<file path="src/rtl/serial_adder_pkg.sv">
// Shared definitions for the bit-serial adder/subtractor: FSM encoding, operation
// modes and the majority function used by the full-adder cell.
package serial_adder_pkg;

   typedef enum logic [1:0] {
      ST_IDLE  = 2'd0,
      ST_SHIFT = 2'd1,
      ST_DONE  = 2'd2
   } state_e;

   localparam logic MODE_ADD = 1'b0;
   localparam logic MODE_SUB = 1'b1;

   function automatic logic maj3(input logic x, input logic y, input logic z);
      return (x & y) | (x & z) | (y & z);
   endfunction

endpackage

</file>
<file path="src/rtl/fa_cell.sv">
// Combinational one-bit full adder; the only arithmetic element of the serial datapath.
module fa_cell
   import serial_adder_pkg::*;
(
   input  logic x,
   input  logic y,
   input  logic ci,
   output logic s,
   output logic co
);

   assign s  = x ^ y ^ ci;
   assign co = maj3(x, y, ci);

endmodule

</file>
<file path="src/rtl/serial_adder.sv">
// Bit-serial WIDTH-bit adder/subtractor: operands are consumed LSB-first, one bit per
// clock, through a single full-adder cell with a registered carry.
module serial_adder
   import serial_adder_pkg::*;
#(
   parameter  int unsigned WIDTH = 8,
   localparam int unsigned CNT_W = $clog2(WIDTH + 1)
) (
   input  logic             clk,
   input  logic             rst_n,
   input  logic             start,
   input  logic             sub,
   input  logic [WIDTH-1:0] a,
   input  logic [WIDTH-1:0] b,
   output logic             busy,
   output logic             done,
   output logic [WIDTH-1:0] sum,
   output logic             cout,
   output logic             ovf
);

   state_e             state_q, state_d;
   logic [WIDTH-1:0]   op_a_q, op_a_d;
   logic [WIDTH-1:0]   op_b_q, op_b_d;
   logic               carry_q, carry_d;
   logic [CNT_W-1:0]   cnt_q, cnt_d;
   // Holds the WIDTH-1 lower result bits; the final bit joins them on the last edge.
   logic [WIDTH-2:0]   res_q, res_d;
   logic [WIDTH-1:0]   sum_q, sum_d;
   logic               cout_q, cout_d;
   logic               ovf_q, ovf_d;

   logic               fa_s;
   logic               fa_co;
   logic [WIDTH-1:0]   res_full;
   logic               last_bit;

   fa_cell u_fa_cell (
      .x  (op_a_q[0]),
      .y  (op_b_q[0]),
      .ci (carry_q),
      .s  (fa_s),
      .co (fa_co)
   );

   assign res_full = {fa_s, res_q};
   assign last_bit = (cnt_q == CNT_W'(WIDTH - 1));

   always_comb begin
      state_d = state_q;
      op_a_d  = op_a_q;
      op_b_d  = op_b_q;
      carry_d = carry_q;
      cnt_d   = cnt_q;
      res_d   = res_q;
      sum_d   = sum_q;
      cout_d  = cout_q;
      ovf_d   = ovf_q;

      unique case (state_q)
         ST_IDLE, ST_DONE: begin
            if (start) begin
               op_a_d  = a;
               op_b_d  = (sub == MODE_ADD) ? b : ~b;
               carry_d = (sub == MODE_SUB);
               cnt_d   = '0;
               state_d = ST_SHIFT;
            end else begin
               state_d = ST_IDLE;
            end
         end
         ST_SHIFT: begin
            carry_d = fa_co;
            res_d   = res_full[WIDTH-1:1];
            op_a_d  = op_a_q >> 1;
            op_b_d  = op_b_q >> 1;
            cnt_d   = cnt_q + CNT_W'(1);
            if (last_bit) begin
               // carry_q here is the carry into the MSB.
               sum_d   = res_full;
               cout_d  = fa_co;
               ovf_d   = carry_q ^ fa_co;
               state_d = ST_DONE;
            end
         end
         default: state_d = ST_IDLE;
      endcase
   end

   always_ff @(posedge clk or negedge rst_n) begin
      if (!rst_n) begin
         state_q <= ST_IDLE;
         op_a_q  <= '0;
         op_b_q  <= '0;
         carry_q <= 1'b0;
         cnt_q   <= '0;
         res_q   <= '0;
         sum_q   <= '0;
         cout_q  <= 1'b0;
         ovf_q   <= 1'b0;
      end else begin
         state_q <= state_d;
         op_a_q  <= op_a_d;
         op_b_q  <= op_b_d;
         carry_q <= carry_d;
         cnt_q   <= cnt_d;
         res_q   <= res_d;
         sum_q   <= sum_d;
         cout_q  <= cout_d;
         ovf_q   <= ovf_d;
      end
   end

   assign busy = (state_q == ST_SHIFT);
   assign done = (state_q == ST_DONE);
   assign sum  = sum_q;
   assign cout = cout_q;
   assign ovf  = ovf_q;

endmodule

</file>
<file path="config.mk">
export PLATFORM = asap7
export DESIGN_NAME = serial_adder
export DESIGN_NICKNAME = d
export VERILOG_FILES = /design/src/rtl/serial_adder_pkg.sv /design/src/rtl/fa_cell.sv /design/src/rtl/serial_adder.sv
export SDC_FILE = /design/constraint.sdc
export NUM_CORES = 1
export LEC_CHECK = 0
export BUFFER_PORTS_ARGS = -buffer_cell BUFx4_ASAP7_75t_R
export CAP_MARGIN = 20
export CORE_MARGIN = 2
export CORE_UTILIZATION = 53
export CORNER = BC
export CTS_BUF_LIST = BUFx4_ASAP7_75t_R
export DETAILED_ROUTE_END_ITERATION = 10
export GPL_ROUTABILITY_DRIVEN = 0
export PLACE_DENSITY = 0.82
export SYNTH_ARGS = -nofsm -noshare
export SYNTH_HDL_FRONTEND = slang
export SYNTH_HIERARCHICAL = 1
export SYNTH_MINIMUM_KEEP_SIZE = 0
export SYNTH_SLANG_ARGS = --single-unit
</file>
<file path="constraint.sdc">
# times in ps, capacitances in fF
create_clock -name clk -period 144 [get_ports clk]
set_input_delay 21.6 -clock clk [delete_from_list [all_inputs] [get_ports clk]]
set_output_delay 21.6 -clock clk [all_outputs]
set_load 10 [all_outputs]
</file>
==> results of run 1 <==
kinds of logic after synthesis:
kind of cell	Yosys count
adder cells (fa/ha/maj)	1
AO/OA/AOI/OAI	43
buffers and inverters	52
flip-flops	40
XOR/XNOR	10
AND/OR/NAND/NOR	41
other	1
state kept, by name (all words and copies together), names as in the netlist:
name and count:
op_a_q 8, op_b_q 8, sum 8, res_q 7
cnt_q 4, state_q 2, carry_q 1, cout 1
ovf 1
synthesized netlist by cell type:
master        n  share of area, %
FAx1          1              0.68
BUFx6f        2              0.98
AND3x1       16               4.7
OA31x2        2               1.5
OR4x1         1              0.34
OAI21x1       1              0.39
AOI21x1      13               5.1
BUFx2         9               2.2
OA211x2       1              0.39
NOR2x1        8               2.3
AO32x1        3               1.2
AND2x2        2              0.59
AND5x1       10               3.9
DFFASRHQNx1  40                51
NOR3x1        1              0.54
BUFx3         2              0.59
TIEHIx1       1              0.15
XNOR2x2       9               4.8
INVx1        34               5.0
AO221x1      15               7.3
AO21x1        3              0.88
OR3x1         1              0.29
OA21x2        1              0.34
AO31x2        2               1.6
BUFx4f        1              0.39
INVx3         4              0.98
NAND2x2       2              0.98
XOR2x2        1              0.54
AO21x2        2              0.68
path summary, 6_finish.rpt:
kind	startpoint	endpoint	depth (start not counted)
setup / recovery	carry_q$_DFFE_PN0P_	sum[7]$_DFFE_PN0P_	5
max in group asynchronous	rst_n	op_b_q[6]$_DFFE_PN0P_	2
hold reg to reg	res_q[0]$_DFFE_PN0P_	res_q[0]$_DFFE_PN0P_	1
setup reg to reg	carry_q$_DFFE_PN0P_	sum[7]$_DFFE_PN0P_	5
hold / removal	rst_n	op_a_q[2]$_DFFE_PN0P_	2
min in group clk	a[5]	op_a_q[5]$_DFFE_PN0P_	3
report_power, final:
group | leakage, nW | internal [mW] | switching [mW]
sequential | 4.64 | 0.699 | 0.112
combinational | 15.4 | 0.804 | 0.852
clock | 0.478 | 0.0901 | 0.139
routing by layer:
metal	part of all wire, %	track usage [%]
M7	0	0
M6	0	0
M5	6.1	2.59
M4	12	1.78
M3	50	11.3
M2	32	11.7
cell type report:
class	instances	area [µm²]	share of cell area (%)
clock buffers	5	0.510	1.25
tie cells	40	1.75	4.29
inverters	38	1.85	4.54
flip-flops and latches	40	15.2	37.1
clock inverters	3	0.175	0.429
multi-input cells	95	11.9	29.1
well taps	54	1.57	3.86
repair buffers	69	7.92	19.4
critical path: stages, from the launching register on:
cell and delay, ps:
DFFASRHQNx1 48, INVx2 12, FAx1 48, INVx3 12, AND5x2 24, AO21x2 13
through the flow:
step / util, % / instances / worst slack [ps]
2_1_floorplan: - / 227 / -17.5
3_3_place_gp: 68.5 / 318 / -18.2
5_1_grt: 75.1 / 344 / -30.6
3_5_place_dp: 68.5 / 318 / -20.6
4_1_cts: 73.2 / 340 / -24.2
6_report: 75.1 / 344 / -26.2
what timing repair did:
action | CTS | global route
endpoints found under the hold margin | 41 | 0
setup buffers | 10 | 3
pin swaps | 6 | 2
hold buffers | 2 | 0
resized for setup | 17 | 20
gates cloned | 2 | 1
setup endpoints to repair | 31 | 45
==> flow_summary.json, run 1 <==
{
  "clockBufferDepth": 2,
  "synth.distinct_cells": 29,
  "rrSetupSlack_ps": -26,
  "fp.dieW_um": 11.5,
  "power_density_nw_per_um2": 66000,
  "crit_fanout": 2,
  "rsz0062_at_grt": "yes",
  "path_clk_slew_ps": 18,
  "first_iter_violations": 71,
  "vias_per_cell": 6.35,
  "io_buffers": 31,
  "relSlewSlack_pct": 77.6,
  "grt-ovfl-total": 0,
  "drt_wl_total_um": 635,
  "ios": 32,
  "coreArea_um2": 54.3,
  "period_share_pct": 118,
  "fp.dieH_um": 11.5,
  "netlist_area_um2": 29.9,
  "ys_seq_elements": 40,
  "final_nets": 310,
  "dpl.hpwl_um": 413,
  "root_buffer": "BUFx4",
  "synth-compound-area-share_pct": 19.3,
  "grt_start_max_net_pins": 41,
  "drive_gt1_share_pct": 36.6,
  "fin_ws_ps": -26.2,
  "fmax_ghz": 5.87,
  "hold_path_class": "input port to asynchronous set/reset pin",
  "leakage_nw": 20.5,
  "worstPathArrival_ps": 200,
  "synthAdderAreaFrac_pct": 0.683,
  "start_util_pct": 55.0,
  "holdWs_ps": 1.22,
  "fin_total_pwr_mw": 2.70,
  "cts_tree": "built",
  "wl_per_cell_um": 1.85,
  "startpoint_type": "flip-flop",
  "synth_cells": 188,
  "num_antenna_cells": 0,
  "ir_worst_vdd_mv": 13.8,
  "fin_tns_setup_ps": -596,
  "first_global_vias": 1981,
  "hold_violations": 0,
  "yosys.area_share.simple_pct": 13.7,
  "status": "finished, violations left",
  "clock_latency_ps": 42,
  "finalMaxSlewViolations": 0,
  "ys_seq_area_share_pct": 50.8,
  "fin_crit_ps": 170,
  "worstMarginPinSlew_ps": 71.6,
  "critPathKind": "flip-flop to flip-flop",
  "cts.sinks": 40,
  "place_area_um2": 37.2,
  "drcViolationCount": 0,
  "wl_m4_um": 74,
  "htreeDepth": 2,
  "dieArea_um2": 132,
  "max_cap_viol_count": 0,
  "cp-end-kind": "flip-flop",
  "synth_area_per_cell_um2": 0.159,
  "n_fill_cell": 250,
  "synth_comb_area_leader": "compound AO/OA/AOI/OAI gates",
  "wl_m3_um": 319,
  "rows": 27,
  "grt_pass1_wl_um": 963,
  "drt-m2-wl_um": 202,
  "final_cell_mix": "40 x DFFASRHQNx1, 40 x TIEHIx1, 32 x INVx1",
  "first_pass_iters": 4,
  "numCtsBuffers": 5,
  "required_ps": 174,
  "syn_to_final_growth_pct": 36.7,
  "synth-xor-area-share_pct": 5.37,
  "postRouteAntennaNets": 0,
  "grt_usage_pct": 5.60,
  "ys_warn_count": 33,
  "failed_checks": "negative setup slack",
  "setup_viol_count_final": 35,
  "finClkSkew_ps": 2.22,
  "fin_area_um2": 40.8,
  "vias": 2183
}
(Power assumes the default switching activity.)
==> run 2, diff against run 1 <==
Settings changed: ABC_AREA set to 1, CORE_UTILIZATION 53 to 54, PLACE_DENSITY 0.82 to 0.83.
==> flow_summary.json, run 2 <==
{
  "first_pass_iters": 2,
  "yosysMostFrequentCell": "DFFASRHQNx1",
  "drcViolationCount": 0,
  "grt_usage_pct": 4.96,
  "num_antenna_cells": 0,
  "coreArea_um2": 55.5,
  "synth_largest_area_cell": "DFFASRHQNx1",
  "max_cap_viol_count": 0,
  "drt_wl_total_um": 521,
  "io_buffers": 31,
  "synth.distinct_cells": 25,
  "failed_checks": "negative setup slack",
  "setup_viol_count_final": 30,
  "hold_violations": 0,
  "vias_per_cell": 5.57,
  "crit_family": "flip-flops",
  "first_global_vias": 1952,
  "synthTopCellsByCount": "40 x DFFASRHQNx1, 38 x INVx1, 25 x NAND2x1",
  "ys_seq_elements": 40,
  "m4_usage_pct": 2.63,
  "syn_to_final_growth_pct": 28.7,
  "dpl.hpwl_um": 396,
  "cts_tree": "built",
  "regArea_um2": 15.2,
  "r2r_start": "state_q[0]$_DFFE_PN0P_",
  "root_buffer": "BUFx4",
  "final_cell_mix": "40 x DFFASRHQNx1, 40 x TIEHIx1, 37 x INVx1",
  "wl_per_cell_um": 1.45,
  "ys.flop_type": "DFFASRHQNx1",
  "rrSetupSlack_ps": -13,
  "holdWs_ps": 3.09,
  "numCtsBuffers": 5,
  "synth_area_leaders": "DFFASRHQNx1 47%, NAND2x1 6.8%, INVx1 5.2%",
  "period_share_pct": 109,
  "hold_path_class": "input port to asynchronous set/reset pin",
  "vias": 1999,
  "fp.dieW_um": 11.7,
  "n_fill_cell": 280,
  "rsz0062_at_grt": "yes",
  "leakage_nw": 19.7,
  "netlist_area_um2": 32.0,
  "drive_gt1_share_pct": 28.5,
  "grt-busiest-layer": "M2",
  "cts.sinks": 40,
  "status": "finished, violations left",
  "first_iter_violations": 54,
  "dieArea_um2": 137,
  "fmax_ghz": 6.37,
  "reg2reg_to": "cnt_q[2]$_DFFE_PN0P_",
  "netlist.area_leader.share_pct": 47.4,
  "ys_seq_area_share_pct": 47.4,
  "async_reset_ff_share_pct": 100,
  "grt-ovfl-total": 0,
  "fp.dieH_um": 11.7,
  "ir_worst_vdd_mv": 16.6,
  "synth_area_per_cell_um2": 0.152,
  "m3_usage_pct": 9.32,
  "grt_pass1_wl_um": 902,
  "cp_cell_sequence": "NOR2x2 > BUFx6f > BUFx12f",
  "synth_cells": 211,
  "r2r_cells": 6,
  "critPathKind": "flip-flop to output pin",
  "grtUsagem2_pct": 10.7,
  "critical-path-slowest-cell": "DFFASRHQNx1",
  "worstMarginPinSlew_ps": 70.0,
  "start_util_pct": 57.6,
  "crit_path_start": "state_q[0]$_DFFE_PN0P_",
  "htreeDepth": 2,
  "postRouteAntennaNets": 0,
  "critPathMaxStageDelay_ps": 53,
  "multi_input_area_um2": 13.9,
  "cp-end-kind": "output pin",
  "post-route-util_pct": 74.2,
  "fin_crit_ps": 157,
  "path_clk_slew_ps": 17,
  "rows": 27,
  "required_ps": 122,
  "finClkSkew_ps": 2.14,
  "crit_fanout": 3,
  "finalMaxSlewViolations": 0,
  "clock_latency_ps": 41,
  "ios": 32,
  "grt_start_max_net_pins": 41,
  "final_nets": 325,
  "relSlewSlack_pct": 78.1,
  "clockBufferDepth": 2,
  "path_buf_inv": 2,
  "worstPathArrival_ps": 135,
  "power_density_nw_per_um2": 64900,
  "fin_ws_ps": -12.9,
  "startpoint_type": "flip-flop",
  "ys_warn_count": 33
}
run 2: repair_timing:
action                                 in CTS  in global routing
endpoints found under the hold margin      48                  0
setup endpoints to repair                  24                 51
setup buffers                               2                  1
hold buffers                                9                  0
pin swaps                                   4                  3
gates resized for setup                    11                 10
run 2: metal layers:
layer	wire length, µm	up-vias
M4	62	13
M2	191	1090
M7	0	-
M6	0	0
M1	-	793
M3	247	103
M5	20	0
run 2: cell type report:
class / count / share of cell area [%]
Multi-Input combinational cell: 118 / 33.7
Sequential cell: 40 / 36.8
Timing Repair Buffer: 57 / 14.7
Tap cell: 54 / 3.83
Clock inverter: 1 / 0.142
Clock buffer: 7 / 1.74
Tie cell: 40 / 4.25
Inverter: 42 / 4.85
run 2: worst max-delay path by stage:
stage                               to  slack [ps]  cells past startpoint
floorplan           sum[7]$_DFFE_PN0P_          -5                      5
global placement                  busy          -3                      3
detailed placement  sum[7]$_DFFE_PN0P_          -5                      5
CTS                               busy         -16                      3
global route                      busy         -19                      4
finish                            busy         -13                      3
run 2: cell families after synthesis:
kind of cell             synth area share [%]
flip-flops                               47.4
XOR/XNOR                                 4.51
other                                   0.137
AO/OA/AOI/OAI                            15.4
adder cells (fa/ha/maj)                 0.638
buffers and inverters                    9.07
AND/OR/NAND/NOR                          22.8
run 2: metrics by stage:
stage          instance area, µm²  TNS (ps)  total power [mW]  setup slack, ps  std cells
2_1_floorplan                33.8     -38.4              2.07            -4.86        250
3_3_place_gp                 38.9     -4.99              2.33            -2.64        339
3_5_place_dp                 38.9     -21.0              2.35            -4.98        339
4_1_cts                      40.8      -152              2.65            -15.5        358
5_1_grt                      41.2      -341              2.77            -18.6        359
6_report                     41.2      -146              2.67            -12.9        359
run 2: report_power, final:
part	switching, mW	internal, mW	total [mW]
logic	1.01	0.621	1.63
clock network	0.130	0.118	0.248
registers	0.109	0.687	0.796
total	1.25	1.43	2.67
==> run 3, diff against run 2 <==
Settings changed: BUFFER_PORTS_ARGS -buffer_cell BUFx4_ASAP7_75t_R to unset, CORE_UTILIZATION 54 to 57, DONT_BUFFER_PORTS set to 1, PLACE_DENSITY 0.83 to 0.81.
==> flow_summary.json, run 3 (same netlist as run 2, synthesis figures left out) <==
{
  "critPathMaxStageDelay_ps": 44,
  "fin_ws_ps": -15.0,
  "wl_m3_um": 275,
  "path_clk_slew_ps": 20,
  "crit_fanout": 2,
  "vias": 2035,
  "root_buffer": "BUFx4",
  "finClkSkew_ps": 2.89,
  "min_to": "op_a_q[1]$_DFFE_PN0P_",
  "required_ps": 122,
  "drt_wl_total_um": 544,
  "hold_path_class": "input port to flip-flop",
  "fin_area_um2": 40.8,
  "rrSetupSlack_ps": -13,
  "rsz0062_at_grt": "yes",
  "ir_worst_vdd_mv": 14.7,
  "coreArea_um2": 53.9,
  "final_nets": 325,
  "wl_m4_um": 52,
  "vias_per_cell": 5.67,
  "min_path_cells": 4,
  "htreeDepth": 2,
  "drt-m2-wl_um": 196,
  "status": "finished, violations left",
  "grt-ovfl-total": 0,
  "final_cell_mix": "40 x DFFASRHQNx1, 40 x TIEHIx1, 37 x INVx1",
  "grt_pass1_wl_um": 918,
  "cts.sinks": 40,
  "ios": 32,
  "hp-start": "a[1]",
  "grt_usage_pct": 5.21,
  "fp.dieH_um": 11.5,
  "io_buffers": 0,
  "critical-path-slowest-cell": "DFFASRHQNx1",
  "fmax_ghz": 6.29,
  "leakage_nw": 19.5,
  "syn_to_final_growth_pct": 27.7,
  "max_cap_viol_count": 0,
  "period_share_pct": 110,
  "post-route-util_pct": 75.7,
  "r2r_cells": 7,
  "worstMarginPinSlew_ps": 126,
  "failed_checks": "negative setup slack",
  "drcViolationCount": 0,
  "numCtsBuffers": 5,
  "clockBufferDepth": 2,
  "start_util_pct": 59.3,
  "grt_start_max_net_pins": 41,
  "drive_gt1_share_pct": 28.5,
  "cts_tree": "built",
  "first_global_vias": 1871,
  "first_pass_iters": 2,
  "clock_latency_ps": 43,
  "startpoint_type": "flip-flop",
  "fp.dieW_um": 11.5,
  "critPathKind": "flip-flop to output pin",
  "dpl.hpwl_um": 382,
  "first_iter_violations": 37,
  "relSlewSlack_pct": 60.6,
  "postRouteAntennaNets": 0,
  "hold_violations": 0,
  "num_antenna_cells": 0,
  "setup_viol_count_final": 37,
  "fin_crit_ps": 159,
  "rows": 27,
  "cp-end-kind": "output pin",
  "reg2reg_to": "cnt_q[2]$_DFFE_PN0P_",
  "power_density_nw_per_um2": 66300,
  "wl_per_cell_um": 1.52,
  "dieArea_um2": 132,
  "finalMaxSlewViolations": 0,
  "worstPathArrival_ps": 137,
  "cp_cell_sequence": "INVx2 > NOR2x2 > BUFx6f > BUFx12f",
  "place_area_um2": 36.8,
  "r2r_start": "state_q[1]$_DFFE_PN0P_"
}
==> run 3: cell types whose count changed in the layout (fill, tap and decap cells not counted), sizes merged <==
cell  change
BUF       -2
INV       +2
==> run 3: per-stage QoR <==
stage	total power, mW	setup TNS, ps	setup WS [ps]	instances	hold slack (ps)
global route	2.80	-346	-19.5	359	1.67
detailed placement	2.30	-23.0	-7.36	319	5.84
global placement	2.29	-2.11	-2.11	319	5.91
finish	2.71	-198	-15.0	359	1.74
CTS	2.67	-120	-14.3	358	1.15
floorplan	2.07	-38.4	-4.86	250	4.70
==> run 3: what timing repair did <==
item                                    4_1_cts  5_1_grt
endpoints found under the hold margin        57        0
endpoints found under the setup margin       24       45
gates resized for setup                      15       11
pin swaps                                     3        1
setup buffers                                 5        1
hold buffers                                 26        0
==> run 3: worst max-delay path by stage <==
stage | start | endpoint
finish | state_q[1]$_DFFE_PN0P_ | busy
CTS | state_q[1]$_DFFE_PN0P_ | busy
floorplan | carry_q$_DFFE_PN0P_ | sum[7]$_DFFE_PN0P_
global route | state_q[1]$_DFFE_PN0P_ | busy
global placement | op_a_q[0]$_DFFE_PN0P_ | sum[7]$_DFFE_PN0P_
detailed placement | op_a_q[0]$_DFFE_PN0P_ | sum[7]$_DFFE_PN0P_
==> run 3: where the power goes <==
group / internal, mW / switching [mW] / leakage (nW) / total, mW
combinational: 0.655 / 1.02 / 14.4 / 1.67
clock: 0.0938 / 0.146 / 0.527 / 0.240
sequential: 0.686 / 0.107 / 4.56 / 0.793
total: 1.44 / 1.27 / 19.5 / 2.71
==> run 3: layout make-up <==
type	count	area [µm²]
clock buffer	5	0.510
clock inverter	3	0.219
fill	247	13.1
inverter	42	2.01
multi-input combinational	118	14.0
sequential	40	15.2
tap	54	1.57
tie	40	1.75
timing repair buffer	57	5.63
==> run 3: routing by layer <==
layer  track usage, %  part of all wire, %
M2               11.4                   36
M3               10.1                   51
M4               2.45                  9.6
M5               1.63                  3.5
M6                  0                    0
M7                  0                    0
==> run 3: worst max-delay path: cells and delay by family (launching register included) <==
family | cells | cell delay (ps)
buf+inv | 3 | 40
simple gates | 1 | 9
flops | 1 | 44
